$ cat src/rtl/bp_pkg.sv
// Shared types for the branch predictor controller:
// 2-bit counters, in-flight entry layout, counter update.
package bp_pkg;

  localparam int BP_IDX_W = 4;

  typedef logic [1:0] ctr2_t;

  localparam ctr2_t CTR_SNT = 2'd0;
  localparam ctr2_t CTR_WNT = 2'd1;
  localparam ctr2_t CTR_WT  = 2'd2;
  localparam ctr2_t CTR_ST  = 2'd3;

  typedef struct packed {
    logic [BP_IDX_W-1:0] idx;
    logic                pred;
  } bp_entry_t;

  function automatic ctr2_t sat_update(
    input ctr2_t ctr,
    input logic  taken
  );
    ctr2_t r;
    r = ctr;
    unique case (1'b1)
      taken  && (ctr != CTR_ST):  r = ctr + 2'd1;
      !taken && (ctr != CTR_SNT): r = ctr - 2'd1;
      default:                    r = ctr;
    endcase
    return r;
  endfunction

endpackage

$ cat src/rtl/branch_pred_ctrl_if.sv
// Fetch/execute <-> predictor bundle.
// master: fetch+execute side; slave: branch_pred_ctrl.
interface branch_pred_ctrl_if #(
  parameter int PC_W  = 64,
  parameter int CNT_W = 3
);

  logic             fetch_valid;
  logic [PC_W-1:0]  fetch_pc;
  logic             pred_taken;
  logic             fetch_stall;
  logic             resolve_valid;
  logic             resolve_taken;
  logic             mispredict;
  logic [CNT_W-1:0] inflight;

  modport master (
    output fetch_valid, fetch_pc,
    output resolve_valid, resolve_taken,
    input  pred_taken, fetch_stall,
    input  mispredict, inflight
  );

  modport slave (
    input  fetch_valid, fetch_pc,
    input  resolve_valid, resolve_taken,
    output pred_taken, fetch_stall,
    output mispredict, inflight
  );

endinterface

$ cat src/rtl/bp_inflight_fifo.sv
// In-order queue of outstanding predictions.
// push/pop/clear in; rdata (head), full, empty, count out.
module bp_inflight_fifo
  import bp_pkg::*;
#(
  parameter  int DEPTH = 4,
  localparam int AW    = $clog2(DEPTH),
  localparam int CW    = AW + 1
) (
  input  logic          clk,
  input  logic          rst_n,
  input  logic          push_i,
  input  logic          pop_i,
  input  logic          clear_i,
  input  bp_entry_t     wdata_i,
  output bp_entry_t     rdata_o,
  output logic          full_o,
  output logic          empty_o,
  output logic [CW-1:0] count_o
);

  bp_entry_t     mem_q [DEPTH];
  logic [AW-1:0] wr_q, wr_d;
  logic [AW-1:0] rd_q, rd_d;
  logic [CW-1:0] cnt_q, cnt_d;
  logic          do_push, do_pop;

  assign full_o  = (cnt_q == CW'(DEPTH));
  assign empty_o = (cnt_q == '0);
  assign count_o = cnt_q;
  assign rdata_o = mem_q[rd_q];

  assign do_push = push_i & ~full_o;
  assign do_pop  = pop_i & ~empty_o;

  always_comb begin
    wr_d  = wr_q;
    rd_d  = rd_q;
    cnt_d = cnt_q;
    if (clear_i) begin
      wr_d  = '0;
      rd_d  = '0;
      cnt_d = '0;
    end else begin
      if (do_push) wr_d = wr_q + AW'(1);
      if (do_pop)  rd_d = rd_q + AW'(1);
      cnt_d = cnt_q + CW'(do_push) - CW'(do_pop);
    end
  end

  always_ff @(posedge clk or negedge rst_n) begin
    if (!rst_n) begin
      wr_q  <= '0;
      rd_q  <= '0;
      cnt_q <= '0;
    end else begin
      wr_q  <= wr_d;
      rd_q  <= rd_d;
      cnt_q <= cnt_d;
    end
  end

  // Payload needs no reset: it is only read while count != 0.
  always_ff @(posedge clk) begin
    if (do_push && !clear_i) mem_q[wr_q] <= wdata_i;
  end

endmodule

$ cat src/rtl/branch_pred_ctrl.sv
// Branch predictor controller: PHT of 2-bit counters,
// in-flight queue, training and mispredict pulse. clk, reset (async low), bp.
module branch_pred_ctrl
  import bp_pkg::*;
#(
  parameter  int PC_W  = 64,
  parameter  int IDX_W = BP_IDX_W,
  parameter  int DEPTH = 4,
  localparam int CW    = $clog2(DEPTH) + 1,
  localparam int NENT  = 1 << IDX_W
) (
  input  logic clk,
  input  logic reset,
  branch_pred_ctrl_if.slave bp
);

  ctr2_t            pht_q [NENT];
  ctr2_t            pht_d [NENT];
  logic             misp_q, misp_d;
  logic [IDX_W-1:0] fidx;
  logic             pred;
  bp_entry_t        head, wentry;
  logic             full, empty;
  logic             push, pop, flush_now;
  logic [CW-1:0]    count;
  logic             unused_pc;

  assign fidx      = bp.fetch_pc[IDX_W+1:2];
  assign unused_pc = ^{bp.fetch_pc[PC_W-1:IDX_W+2], bp.fetch_pc[1:0]};
  assign pred      = pht_q[fidx][1];

  assign pop       = bp.resolve_valid & ~empty;
  assign flush_now = pop & (head.pred != bp.resolve_taken);
  // Fetch in the flushing cycle is wrong-path and is dropped.
  assign push      = bp.fetch_valid & ~full & ~flush_now;

  assign wentry = '{idx: fidx, pred: pred};

  bp_inflight_fifo #(.DEPTH(DEPTH)) u_fifo (
    .clk     (clk),
    .rst_n   (reset),
    .push_i  (push),
    .pop_i   (pop),
    .clear_i (flush_now),
    .wdata_i (wentry),
    .rdata_o (head),
    .full_o  (full),
    .empty_o (empty),
    .count_o (count)
  );

  always_comb begin
    pht_d  = pht_q;
    misp_d = flush_now;
    if (pop) begin
      pht_d[head.idx] = sat_update(pht_q[head.idx], bp.resolve_taken);
    end
  end

  always_ff @(posedge clk or negedge reset) begin
    if (!reset) begin
      for (int i = 0; i < NENT; i++) pht_q[i] <= CTR_WNT;
      misp_q <= 1'b0;
    end else begin
      pht_q  <= pht_d;
      misp_q <= misp_d;
    end
  end

  assign bp.pred_taken  = pred;
  assign bp.fetch_stall = full;
  assign bp.mispredict  = misp_q;
  assign bp.inflight    = count;

endmodule

$ cat src/flat_wrapper.sv
// flat-port wrapper written by rule: the top's interface ports become plain ports
module branch_pred_ctrl_flat import bp_pkg::*;
#(
  parameter  int PC_W  = 64,
  parameter  int IDX_W = BP_IDX_W,
  parameter  int DEPTH = 4,
  localparam int CW    = $clog2(DEPTH) + 1,
  localparam int NENT  = 1 << IDX_W
)
  (clk, reset, bp_fetch_valid, bp_fetch_pc, bp_resolve_valid, bp_resolve_taken, bp_pred_taken, bp_fetch_stall, bp_mispredict, bp_inflight);
  branch_pred_ctrl_if #(.PC_W(PC_W), .CNT_W((3))) bp_i ();
  input  logic clk;
  input  logic reset;
  input wire logic [$bits(bp_i.fetch_valid)-1:0] bp_fetch_valid;
  input wire logic [$bits(bp_i.fetch_pc)-1:0] bp_fetch_pc;
  input wire logic [$bits(bp_i.resolve_valid)-1:0] bp_resolve_valid;
  input wire logic [$bits(bp_i.resolve_taken)-1:0] bp_resolve_taken;
  output wire logic [$bits(bp_i.pred_taken)-1:0] bp_pred_taken;
  output wire logic [$bits(bp_i.fetch_stall)-1:0] bp_fetch_stall;
  output wire logic [$bits(bp_i.mispredict)-1:0] bp_mispredict;
  output wire logic [$bits(bp_i.inflight)-1:0] bp_inflight;
  assign bp_i.fetch_valid = bp_fetch_valid;
  assign bp_i.fetch_pc = bp_fetch_pc;
  assign bp_i.resolve_valid = bp_resolve_valid;
  assign bp_i.resolve_taken = bp_resolve_taken;
  assign bp_pred_taken = bp_i.pred_taken;
  assign bp_fetch_stall = bp_i.fetch_stall;
  assign bp_mispredict = bp_i.mispredict;
  assign bp_inflight = bp_i.inflight;
  branch_pred_ctrl #(.PC_W(PC_W), .IDX_W(IDX_W), .DEPTH(DEPTH)) u_core (.clk(clk), .reset(reset), .bp(bp_i));
endmodule
$ cat config.mk
export PLATFORM = asap7
export DESIGN_NAME = branch_pred_ctrl_flat
export DESIGN_NICKNAME = d
export VERILOG_FILES = /design/src/rtl/bp_pkg.sv /design/src/rtl/branch_pred_ctrl_if.sv /design/src/rtl/bp_inflight_fifo.sv /design/src/rtl/branch_pred_ctrl.sv /design/src/flat_wrapper.sv
export SDC_FILE = /design/constraint.sdc
export NUM_CORES = 1
export LEC_CHECK = 0
export ABC_CLOCK_PERIOD_IN_PS = 760
export BUFFER_PORTS_ARGS = -buffer_cell BUFx4_ASAP7_75t_R
export CAP_MARGIN = 20
export CORE_MARGIN = 1.2
export CORE_UTILIZATION = 50
export CORNER = TC
export CTS_CLUSTER_DIAMETER = 40
export CTS_CLUSTER_SIZE = 14
export DETAILED_ROUTE_END_ITERATION = 10
export GPL_TIMING_DRIVEN = 1
export PLACE_DENSITY = 0.73
export SYNTH_ARGS = -nofsm -noshare
export SYNTH_HDL_FRONTEND = slang
export SYNTH_SLANG_ARGS = --single-unit
export TNS_END_PERCENT = 20
$ cat constraint.sdc
# times in ps, capacitances in fF
create_clock -name clk -period 760 [get_ports clk]
set_input_delay 76 -clock clk [delete_from_list [all_inputs] [get_ports clk]]
set_output_delay 76 -clock clk [all_outputs]
set_load 10 [all_outputs]
# After elaboration in Yosys (flattened, before gate mapping)
# Memory sizes are Yosys's and may differ from the RTL's.
# Index checks and enable logic that the tools add are counted.
totals:
  register_bits: 40
  ramBits: 20
  input_bits: 69
  out_inout_bits: 6
  wordCells: 72
  mem_count: 1
op_classes:
  n_addsub: 6
  magnitude_cmp: 3
  eq_ne: 3
  muxes: 18
  n_bitwise: 11
  n_reduce_logical: 10
memory_table:
  columns: ["memory", "depth", "word_bits", "read_ports", "rd_ports_with_merged_regs", "wr", "line", "source"]
  rows:
  - ["u_core.u_fifo.mem_q", 4, 5, 1, 0, 1, "bp_inflight_fifo.sv:22", "bp_entry_t mem_q [DEPTH];"]
op_table:
  columns: ["operator", "n"]
  rows:
  - ["bitwise mux 32 bit", 1]
  - ["two-way mux 2 bit", 10]
  - ["binary-select mux 2 bit (select 4 bit)", 2]
  - [">= comparator 5 bit (second input constant)", 2]
  - ["NOT 4 -> 5 bit", 2]
  - ["demux 2 bit (select 4 bit)", 1]
  - ["adder 2 x 1 -> 2 bit (second input constant)", 3]
  - ["bitwise AND 1 bit", 6]
  - ["nonzero test 2 bit", 3]
  - ["less-than comparator 5 x 1 -> 1 bit (second input constant)", 1]
  - ["logical AND 1 bit", 4]
  - ["one-hot mux 2 bit (2 select lines)", 1]
  - ["adder 3 x 1 -> 3 bit", 1]
  - ["== test 3 bit (second input constant)", 1]
  - ["logical NOT 3 bit", 1]
  - ["two-way mux 3 bit", 1]
  - ["NOT 1 bit", 3]
  - ["subtractor 3 x 1 -> 3 bit", 1]
  - ["logical NOT 1 bit", 2]
  - ["two-way mux 1 bit", 2]
  - ["!= test 2 bit (second input constant)", 1]
  - ["subtractor 2 x 1 -> 2 bit (second input constant)", 1]
  - ["!= test 1 bit", 1]

# Logic depth before layout (Yosys ltp)
# Gate-level depths: netlist (run 1).
depth:
  depth_word: 10
  mapped_depth: 15
  mapped_depth_nobuf: 12

# Modules after synthesis
# Synthesis (run 1) repeated with hierarchy kept, for this count alone.
hier_totals:
  cells_unflattened: 399
  hier_area_um2: 51.569
modules_own_cells:
  columns: ["mod", "instances", "cells_per_inst", "area_per_inst_um2", "seq_area_each_um2"]
  rows:
  - ["branch_pred_ctrl", 1, 235, 30.472, 12.510]
  - ["bp_inflight_fifo", 1, 164, 21.097, 8.486]

# Worst setup path before layout (run 1)
# No wires, ideal clock.
synth_path:
  kind: "register to register"
  from: "register u_core.u_fifo.rd_q[0]"
  to: "register u_core.u_fifo.cnt_q[2], in the netlist u_core.u_fifo.count_o[2]"
  setup_ps: 18.7
  arrival_ps: 429.7
  required_ps: 741.3
  slack_ps: 311.6
  path_stages_with_launch: 16
  path_buffers: 4
  period_less_slack_ps: 448.4
  cell_sequence: "DFFASRHQNx1 -> BUFx6f -> BUFx12f -> BUFx3 -> OA211x2 -> OA21x2 -> OR3x1 -> BUFx3 -> INVx1 -> OA21x2 -> AO21x1 -> NAND2x1 -> FAx1 -> XNOR2x2 -> XNOR2x2 -> AND2x2"
synth_between:
  elab_chain_cells: 9
synth_lines:
  columns: ["element", "line", "source"]
  rows:
  - ["from (decl)", "bp_inflight_fifo.sv:24", "logic [AW-1:0] rd_q, rd_d;"]
  - ["from (signal assigned)", "bp_inflight_fifo.sv:58", "rd_q <= rd_d;"]
  - ["memory (4 x 5 bit) *", null, null]
  - ["!= test 1 bit *", "branch_pred_ctrl.sv:33", "assign flush_now = pop & (head.pred != bp.resolve_taken);"]
  - ["bitwise AND 1 bit *", "branch_pred_ctrl.sv:33", null]
  - ["net u_core.flush_now", "branch_pred_ctrl.sv:24", "logic push, pop, flush_now;"]
  - ["NOT 1 bit", "branch_pred_ctrl.sv:35", "assign push = bp.fetch_valid & ~full & ~flush_now;"]
  - ["bitwise AND 1 bit", "branch_pred_ctrl.sv:35", null]
  - ["bitwise AND 1 bit", "bp_inflight_fifo.sv:33", "assign do_push = push_i & ~full_o;"]
  - ["adder 3 x 1 -> 3 bit", "bp_inflight_fifo.sv:47", "cnt_d = cnt_q + CW'(do_push) - CW'(do_pop);"]
  - ["subtractor 3 x 1 -> 3 bit", "bp_inflight_fifo.sv:47", null]
  - ["two-way mux 3 bit *", "bp_inflight_fifo.sv:40", "if (clear_i) begin"]
  - ["net u_core.u_fifo.cnt_d[2]", "bp_inflight_fifo.sv:25", "logic [CW-1:0] cnt_q, cnt_d;"]
  - ["to (signal assigned)", "bp_inflight_fifo.sv:59", "cnt_q <= cnt_d;"]
  - ["to (decl)", "bp_inflight_fifo.sv:25", null]
# Mark *: on every way through the listed nets, which the timed path passes. The rest lies on a longest branch.
# A chain may end at the register's enable or synchronous reset.

# Final worst setup path (run 1)
layout_path:
  from: "register u_core.u_fifo.rd_q[0]"
  to: "register u_core.pht_q[10] in the netlist's numbering"
layout_between:
  elab_chain_cells: 10
  elab_cells_between_ends: 19
  cone_classes: "add/sub: 2; order compare: 2; eq/ne: 1; mux: 8; bitwise: 1; reduce/logical: 4; memory: 1"
layout_lines:
  columns: ["element", "line", "source"]
  rows:
  - ["memory (4 x 5 bit) *", null, null]
  - ["NOT 4 -> 5 bit (implied by the code) *", "branch_pred_ctrl.sv:56", "pht_d[head.idx] = sat_update(pht_q[head.idx], bp.resolve_taken);"]
  - ["parallel branches: the longest is 7 deep, another holds subtractor 2 x 1 -> 2 bit", null, null]
  - ["bitwise mux 32 bit *", "branch_pred_ctrl.sv:56", null]
  - ["to (signal assigned)", "branch_pred_ctrl.sv:65", "pht_q <= pht_d;"]
  - ["to (decl)", "branch_pred_ctrl.sv:17", "ctr2_t pht_q [NENT];"]
# Every way passes the cells marked *. The select of a mux whose other input is x is not followed.

==> run summary, run 1 <==
Die Area - 186 µm²
number of remaining DRC errors - 0
startpoint type of the worst setup path - flop
Leak - 47.2 nW
post-route antenna net violation count - 0
switching power total - 0.377 mW
final setup fails - 0
count of different cell masters after synthesis - 33
count of fill cells added during filler insertion - 644
clock sink count - 60
routed wirelength normalized by instance count - 2.32 µm
master cell of the clock root buffer - BUFx4_ASAP7_75t_R
series of cell instances along the critical path - BUFx3 -> OAI21x1 -> AOI211x1 -> OA33x2 -> AOI21x1 -> OA211x2 -> OA31x2
Pwr Total - 0.787 mW
run status - completed
internal power - 0.410 mW
relative contribution of combinational cells to total power - 62.3%
final worst slack - 219 ps
delay contributed by the slowest stage of the critical path - 112 ps
RSZ-0062 raised after global routing - false
Worst Path Buf+Inv - 1
Post-CTS Hold Fix Bufs - 0
Power Density - 11600 nW/µm²
register area share after synthesis - 33.2%
clock share of power - 11.1%
slowest stage cell, crit path - OAI21x1_ASAP7_75t_R
CP Depth - 7
first-pass iteration count of the detailed router - 4
synthesis-to-layout area growth - 7.33%
max_slew headroom - 43.8%
GR Util All Layers - 9.06%
CP Class - flop to flop
number of vias per cell - 8.04
TritonCTS clock tree - done
actual slew at the worst max-slew pin - 180 ps
placement row count - 41
path category of the worst min-delay check - primary input to asynchronous set/reset pin
I/O Pins - 75
summed instance area of the synthesized netlist - 63.2 µm²
DRC marker count from the first detailed-route iteration - 96
gp weighted congestion - 0.611
setup slack of the most critical reg-to-reg path - 219 ps
first-pass GRT wire length - 2.10 mm
Pins Over Slew Limit - 0
total CTS buffers - 9
Worst EP required - 806 ps
f_max - 1850 MHz
M4 wirelength from detailed routing - 153 µm
number of gates resized after CTS - 0
sum of overflow across all layers after global routing - 0
cell type group with the largest total delay on the critical path - compound AO/OA/AOI/OAI gates
routed vias - 4558
Nets - 550
area occupied by multi-input gates - 37.4 µm²
post-place setup slack - 242 ps
post-synthesis average cell area - 0.142 µm²
clock latency on the worst-skew pair - 63 ps
y dimension of the die - 13.6 µm
post-route clock skew - 4.20 ps
post-route M2 wirelength - 486 µm
worst reg2reg path depth - 7
diode insertion count for antenna repair - 0
Hold Slack - 30.6 ps
uppermost signal routing layer after detailed routing - M6
data arrival time of the critical path - 587 ps
wire length after detailed routing - 1.32 mm
vias in the first global route - 4100
Horiz. Die Dim - 13.6 µm
Post-CTS Setup Inserts - 0
clock-pin slew of the registers on the worst-case setup and hold paths - 21 ps
Final HPWL DP - 891 µm
starting density of the core - 51.1%
maximum capacitance violations - 0
switching share of total power - 47.9%
routed length on M3 - 641 µm
largest net degree at the start of global routing - 49
sequential cell area - 21.0 µm²
# port buffers - 14
H-tree Lvls - 3
maximum buffer depth of the clock tree - 2
minimum period implied by the final worst setup slack - 541 ps
Warnings, synthesis - 1
Final Core Density - 54.8%
share of power burned in registers - 26.6%
Tcrit/Tclk final - 71.2%
maximum fanout along the worst path - 48
gate count of the mapped netlist - 446
endpoint kind of the worst setup timing path - flop
Fin. Hold Viols - 0
area of the core - 124 µm²
fraction of layout cells with a size suffix above 1 - 35.7%
setup TNS - 0 ps
synthesized flop and latch total - 60
peak supply drop - 8.82 mV
-- registers in the layout, indices dropped and copies added, names as in the netlist --
| signal | cells |
|---|---|
| u_core.pht_q | 32 |
| u_core.u_fifo.mem_q | 20 |
| u_core.u_fifo.count_o | 3 |
| u_core.u_fifo.rd_q | 2 |
| u_core.u_fifo.wr_q | 2 |
| u_core.bp.mispredict | 1 |
-- cell usage after synthesis (all sizes together) --
library cell | instances | area share, %
XNOR2 | 5 | 1.3
DFFASRHQN | 40 | 24
AO211 | 6 | 2.2
OA211 | 46 | 8.5
BUF | 33 | 5.3
AOI21 | 3 | 0.55
AND3 | 3 | 0.42
TIEHI | 1 | 0.069
AO22 | 1 | 0.21
OA31 | 15 | 5.2
AOI211 | 36 | 10
DFFHQN | 20 | 9.2
OR4 | 10 | 1.6
OA33 | 8 | 1.8
NAND2 | 61 | 8.6
INV | 32 | 2.3
OR3 | 24 | 3.3
AND2 | 11 | 1.5
NOR3 | 1 | 0.25
NOR2 | 17 | 2.4
AND4 | 6 | 1.0
AO21 | 20 | 2.8
OAI21 | 3 | 0.55
FA | 1 | 0.32
OR2 | 12 | 1.7
OA21 | 31 | 5.0
-- cell usage in the layout (no fill, tap or decap), types with 2 or more instances in the layout --
| cell | synthesis | layout |
|---|---|---|
| BUFx10_ASAP7_75t_R | 0 | 2 |
| OR4x1_ASAP7_75t_R | 10 | 10 |
| AND3x1_ASAP7_75t_R | 3 | 3 |
| OA21x2_ASAP7_75t_R | 31 | 31 |
| OA33x2_ASAP7_75t_R | 8 | 8 |
| AND2x2_ASAP7_75t_R | 11 | 11 |
| NAND2x2_ASAP7_75t_R | 2 | 2 |
| AND4x2_ASAP7_75t_R | 3 | 3 |
| AND4x1_ASAP7_75t_R | 3 | 3 |
| TIEHIx1_ASAP7_75t_R | 1 | 40 |
| NAND2x1_ASAP7_75t_R | 59 | 59 |
| AOI21x1_ASAP7_75t_R | 3 | 3 |
| BUFx4_ASAP7_75t_R | 0 | 24 |
| OA211x2_ASAP7_75t_R | 46 | 46 |
| DFFHQNx1_ASAP7_75t_R | 20 | 20 |
| INVx1_ASAP7_75t_R | 31 | 31 |
| AO211x2_ASAP7_75t_R | 6 | 6 |
| OR2x2_ASAP7_75t_R | 12 | 12 |
| BUFx3_ASAP7_75t_R | 6 | 3 |
| AO21x1_ASAP7_75t_R | 20 | 20 |
| XNOR2x2_ASAP7_75t_R | 5 | 5 |
| OAI21x1_ASAP7_75t_R | 3 | 3 |
| OA31x2_ASAP7_75t_R | 15 | 15 |
| BUFx4f_ASAP7_75t_R | 2 | 2 |
| DFFASRHQNx1_ASAP7_75t_R | 40 | 40 |
| OR3x1_ASAP7_75t_R | 24 | 24 |
| AOI211x1_ASAP7_75t_R | 36 | 36 |
| NOR2x1_ASAP7_75t_R | 17 | 17 |
-- area by class of cell --
class / count / area share [%]
inverters: 32 / 2.15
well taps: 82 / 3.52
repair buffers: 17 / 2.49
flip-flops and latches: 60 / 30.9
multi-input cells: 320 / 55.1
clock inverters: 1 / 0.107
tie cells: 40 / 2.58
clock buffers: 15 / 3.09
-- power groups by stage --
stage | clock [mW] | sequential (mW) | combinational, mW
after detailed placement | 0 | 0.212 | 0.484
final | 0.0874 | 0.209 | 0.490
after CTS | 0.0886 | 0.209 | 0.486
after global routing | 0.0917 | 0.212 | 0.510
after floorplan | 0 | 0.203 | 0.477
after global placement | 0 | 0.211 | 0.478
-- metrics by stage --
| step | cell area, µm² | instances |
|---|---|---|
| finish | 67.9 | 567 |
| global route | 67.9 | 567 |
| CTS | 67.9 | 567 |
| detailed placement | 65.7 | 551 |
| global placement | 65.7 | 551 |
| floorplan | 64.9 | 485 |
-- logic make-up after synthesis --
family                     synth area share (%)
AOI/OAI and AO/OA                          36.8
and+or+nand+nor                            20.8
buffers and inverters                      7.56
DFF                                        33.2
xor gates and xnor gates                   1.27
adders and majority gates                 0.323
other                                    0.0692
-- path summary, 6_finish.rpt --
path                                                 from                        end
worst max-delay path                u_core.u_fifo.rd_q[0]           u_core.pht_q[10]
worst min-delay path                                reset      u_core.u_fifo.rd_q[1]
worst max register to register      u_core.u_fifo.rd_q[0]           u_core.pht_q[10]
worst min register to register  u_core.u_fifo.mem_q[3][0]  u_core.u_fifo.mem_q[3][0]
max in group asynchronous                           reset           u_core.pht_q[30]
min in group clk                           bp_fetch_pc[5]  u_core.u_fifo.mem_q[1][4]
-- routing by layer --
layer | vias to the layer above | track usage, %
M1 | 1658 | -
M2 | 2498 | 21.7
M3 | 366 | 18.1
M4 | 34 | 2.07
M5 | 2 | 2.36
M6 | 0 | 0
M7 | - | 0
Note: power is estimated with default switching activity, not from simulation.
==> run 2, diff against run 1 <==
- ABC_CLOCK_PERIOD_IN_PS: 760 -> 560
- clock period: 760 -> 560 ps (I/O delays scaled with it)
==> run summary, run 2 (synthesis gave the netlist of run 1 again) <==
endpoint kind of the worst setup timing path - flop
post-route clock skew - 4.36 ps
number of gates resized after CTS - 0
Final Core Density - 55.0%
Leak - 47.1 nW
GR Util All Layers - 9.15%
total CTS buffers - 9
Nets - 558
Power Density - 15600 nW/µm²
Pins Over Slew Limit - 0
y dimension of the die - 13.6 µm
vias in the first global route - 4101
number of remaining DRC errors - 0
area of the core - 124 µm²
RSZ-0062 raised after global routing - false
clock latency on the worst-skew pair - 63 ps
CP Class - flop to flop
first-pass GRT wire length - 2.11 mm
sum of overflow across all layers after global routing - 0
master cell of the clock root buffer - BUFx4_ASAP7_75t_R
clock sink count - 60
TritonCTS clock tree - done
run status - completed
peak supply drop - 10.1 mV
maximum fanout along the worst path - 27
final setup fails - 0
actual slew at the worst max-slew pin - 134 ps
commonest cells after routing, fill and taps aside - NAND2x1_ASAP7_75t_R, OA211x2_ASAP7_75t_R, DFFASRHQNx1_ASAP7_75t_R, TIEHIx1_ASAP7_75t_R, AOI211x1_ASAP7_75t_R
Placed Cells incl. Taps - 559
synthesis-to-layout area growth - 7.54%
post-route antenna net violation count - 0
Top reg by flops - u_core.pht_q
maximum buffer depth of the clock tree - 2
post-place setup slack - 97.9 ps
DRC marker count from the first detailed-route iteration - 125
most common library cell in the layout ignoring fill and taps - NAND2x1_ASAP7_75t_R
wire length after detailed routing - 1.35 mm
final worst slack - 91.0 ps
Tcrit/Tclk final - 83.8%
Horiz. Die Dim - 13.6 µm
starting density of the core - 51.1%
number of vias per cell - 7.93
Fin. Hold Viols - 0
Post-Layout Cell Count - 575
Die Area - 186 µm²
fraction of layout cells with a size suffix above 1 - 36.7%
startpoint type of the worst setup path - flop
gp weighted congestion - 0.597
placement row count - 41
path category of the worst min-delay check - primary input to asynchronous set/reset pin
first-pass iteration count of the detailed router - 4
f_max - 2130 MHz
routed wirelength normalized by instance count - 2.35 µm
max_slew headroom - 58.0%
diode insertion count for antenna repair - 0
Worst EP required - 606 ps
clock-pin slew of the registers on the worst-case setup and hold paths - 22 ps
max reg flops - 32
Post-CTS Setup Inserts - 0
routed vias - 4559
data arrival time of the critical path - 515 ps
minimum period implied by the final worst setup slack - 469 ps
maximum capacitance violations - 0
largest net degree at the start of global routing - 41
Final HPWL DP - 906 µm
I/O Pins - 75
# port buffers - 14
H-tree Lvls - 3
Post-CTS Hold Fix Bufs - 0
Hold Slack - 7.99 ps
count of fill cells added during filler insertion - 642
setup TNS - 0 ps
## run 2: per-layer routing
layer / wire length, µm / GRT usage (%) / share of wire [%]
M2: 531 / 22.0 / 39
M3: 647 / 17.8 / 48
M4: 140 / 2.48 / 10
M5: 34 / 2.39 / 2.5
M6: 0 / 0 / 0
M7: 0 / 0 / 0
## run 2: final timing paths
check,from,end,slack [ps],cells past startpoint
worst max-delay path,u_core.u_fifo.rd_q[0],u_core.u_fifo.count_o[2],91,13
worst min-delay path,reset,u_core.u_fifo.rd_q[1],8,1
worst max register to register,u_core.u_fifo.rd_q[0],u_core.u_fifo.count_o[2],91,13
worst min register to register,u_core.u_fifo.mem_q[3][4],u_core.u_fifo.mem_q[3][4],66,2
max in group asynchronous,reset,u_core.pht_q[26],481,1
min in group clk,bp_fetch_pc[5],u_core.u_fifo.mem_q[0][4],25,2
## run 2: worst max-delay path, stage by stage (launching register included)
cell	delay, ps
DFFASRHQNx1_ASAP7_75t_R	66
BUFx3_ASAP7_75t_R	45
NAND2x1_ASAP7_75t_R	14
OA211x2_ASAP7_75t_R	41
OA21x2_ASAP7_75t_R	26
OR3x1_ASAP7_75t_R	51
INVx1_ASAP7_75t_R	27
OA21x2_ASAP7_75t_R	33
AO21x1_ASAP7_75t_R	19
NAND2x1_ASAP7_75t_R	13
FAx1_ASAP7_75t_R	25
XNOR2x2_ASAP7_75t_R	42
XNOR2x2_ASAP7_75t_R	28
AND2x2_ASAP7_75t_R	19
## run 2: power by group
part	internal [mW]	switching, mW
clock	0.0432	0.0465
sequential	0.222	0.0611
combinational	0.276	0.409
total	0.541	0.517
## run 2: metrics by stage
stage	total power, mW	cell area (µm²)
final	1.06	68.0
after global routing	1.09	68.0
after CTS	1.05	68.0
after detailed placement	0.962	66.5
after global placement	0.954	66.5
after floorplan	0.923	64.9
## run 2: final cells by class
type	instances	area, µm²	share of cell area [%]
multi-input cells	320	37.4	55.0
flip-flops and latches	60	21.0	30.9
repair buffers	25	2.45	3.60
well taps	82	2.39	3.52
tie cells	40	1.75	2.57
inverters	32	1.46	2.14
clock buffers	14	1.40	2.06
clock inverters	2	0.146	0.214
==> run 3, diff against run 2 <==
- ABC_CLOCK_PERIOD_IN_PS: 560 -> 490
- clock period: 560 -> 490 ps (I/O delays scaled with it)
==> run summary, run 3 (synthesis gave the netlist of run 1 again) <==
run status - completed
Post-Place Cell Area - 67.0 µm²
master cell of the clock root buffer - BUFx4_ASAP7_75t_R
delay contributed by the slowest stage of the critical path - 84 ps
M2 Use GR - 21.1%
M4 track utilization from global routing - 3.29%
Power Density - 17700 nW/µm²
Final Core Density - 55.5%
y dimension of the die - 13.6 µm
DRC marker count from the first detailed-route iteration - 99
setup TNS - 0 ps
final setup fails - 0
Post-CTS Setup Inserts - 0
Leak - 48.1 nW
maximum capacitance violations - 0
setup slack of the most critical reg-to-reg path - 48 ps
sum of overflow across all layers after global routing - 0
CP Depth - 8
number of remaining DRC errors - 0
series of cell instances along the critical path - BUFx3 -> AND2x2 -> AO211x2 -> AO22x1 -> OA33x2 -> AOI21x1 -> OA211x2 -> OA31x2
most common library cell in the layout ignoring fill and taps - NAND2x1_ASAP7_75t_R
minimum period implied by the final worst setup slack - 442 ps
TritonCTS clock tree - done
f_max - 2260 MHz
GR Util All Layers - 9.13%
Worst Path Buf+Inv - 1
first-pass GRT wire length - 2.11 mm
gp weighted congestion - 0.605
Horiz. Die Dim - 13.6 µm
Worst EP required - 536 ps
number of vias per cell - 7.90
clock sink count - 60
Worst R2R End - u_core.pht_q[6]
starting density of the core - 51.1%
CP Class - flop to flop
Final HPWL DP - 931 µm
clock latency on the worst-skew pair - 63 ps
peak supply drop - 11.2 mV
placement row count - 41
Post-CTS Hold Fix Bufs - 0
critical register-to-register path startpoint - u_core.u_fifo.rd_q[0]
max_slew headroom - 60.1%
relative contribution of combinational cells to total power - 64.3%
Tcrit/Tclk final - 90.2%
switching power total - 0.580 mW
wire length after detailed routing - 1.35 mm
routed vias - 4584
post-route antenna net violation count - 0
cell type group with the largest total delay on the critical path - compound AO/OA/AOI/OAI gates
most used routing layer - M2
area occupied by multi-input gates - 37.4 µm²
Final Cell Area - 68.7 µm²
post-route clock skew - 4.02 ps
maximum fanout along the worst path - 27
Placed Cells incl. Taps - 564
actual slew at the worst max-slew pin - 128 ps
clock-pin slew of the registers on the worst-case setup and hold paths - 20 ps
commonest cells after routing, fill and taps aside - NAND2x1_ASAP7_75t_R, OA211x2_ASAP7_75t_R, DFFASRHQNx1_ASAP7_75t_R, TIEHIx1_ASAP7_75t_R, AOI211x1_ASAP7_75t_R
switching share of total power - 47.6%
Top reg by flops - u_core.pht_q
share of power burned in registers - 26.5%
Hold Slack - 3.94 ps
Nets - 563
Die Area - 186 µm²
path category of the worst min-delay check - primary input to asynchronous set/reset pin
Fin. Hold Viols - 0
RSZ-0062 raised after global routing - false
synthesis-to-layout area growth - 8.65%
# port buffers - 14
internal power - 0.639 mW
diode insertion count for antenna repair - 0
slowest stage cell, crit path - DFFASRHQNx1_ASAP7_75t_R
number of gates resized after CTS - 0
I/O Pins - 75
vias in the first global route - 4167
largest net degree at the start of global routing - 41
M3 usage - 18.3%
clock share of power - 9.2%
endpoint kind of the worst setup timing path - flop
data arrival time of the critical path - 488 ps
Post-Layout Cell Count - 580
fraction of layout cells with a size suffix above 1 - 37.3%
maximum buffer depth of the clock tree - 2
first-pass iteration count of the detailed router - 4
max reg flops - 32
startpoint type of the worst setup path - flop
routed wirelength normalized by instance count - 2.32 µm
sequential cell area - 21.0 µm²
H-tree Lvls - 3
total CTS buffers - 9
Pins Over Slew Limit - 0
area of the core - 124 µm²
count of fill cells added during filler insertion - 625
worst reg2reg path depth - 8
[run 3: changes by cell type in the layout (fill, tap and decap cells not counted), sizes merged]
cell  previous run  this run
BUF             39        46
INV             34        32
[run 3: stage by stage]
stage | worst slack (ps) | total power [mW]
2_1_floorplan | 41.6 | 1.05
3_3_place_gp | 57.2 | 1.09
3_5_place_dp | 53.6 | 1.10
4_1_cts | 49.4 | 1.21
5_1_grt | 36.6 | 1.26
6_report | 47.8 | 1.22
[run 3: worst max-delay path by stage]
stage,slack (ps),start,to
final,48,u_core.u_fifo.rd_q[0],u_core.pht_q[6]
after global routing,37,u_core.u_fifo.rd_q[0],u_core.pht_q[6]
after CTS,49,u_core.u_fifo.rd_q[0],u_core.pht_q[6]
after detailed placement,54,u_core.u_fifo.rd_q[0],u_core.pht_q[6]
after global placement,57,u_core.u_fifo.rd_q[0],u_core.pht_q[8]
after floorplan,42,u_core.u_fifo.rd_q[0],u_core.u_fifo.count_o[2]
[run 3: layout make-up]
cell class / count / area share, %
tap: 82 / 3.48
timing repair buffer: 30 / 4.29
tie: 40 / 2.55
inverter: 32 / 2.12
multi-input combinational: 320 / 54.5
clock buffer: 16 / 2.55
sequential: 60 / 30.6
[run 3: power by group through the flow]
stage	combinational [mW]	clock, mW	sequential (mW)
2_1_floorplan	0.740	0	0.315
3_3_place_gp	0.764	0	0.326
3_5_place_dp	0.775	0	0.327
4_1_cts	0.779	0.113	0.323
5_1_grt	0.816	0.118	0.327
6_report	0.784	0.112	0.323
[run 3: routing by layer]
layer / part of all wire [%] / wire length [µm] / up-vias
M1: - / - / 1684
M2: 38 / 505 / 2526
M3: 49 / 662 / 334
M4: 11 / 145 / 38
M5: 2.2 / 29 / 2
M6: 0.15 / 2 / 0
M7: 0 / 0 / -
[run 3: worst reg2reg max path, delay by kind of cell (launching register included)]
family / cells / stage delay (ps)
AO/OA/AOI/OAI: 6 / 249
buffers and inverters: 1 / 50
AND/OR/NAND/NOR: 1 / 42
flip-flops: 1 / 84
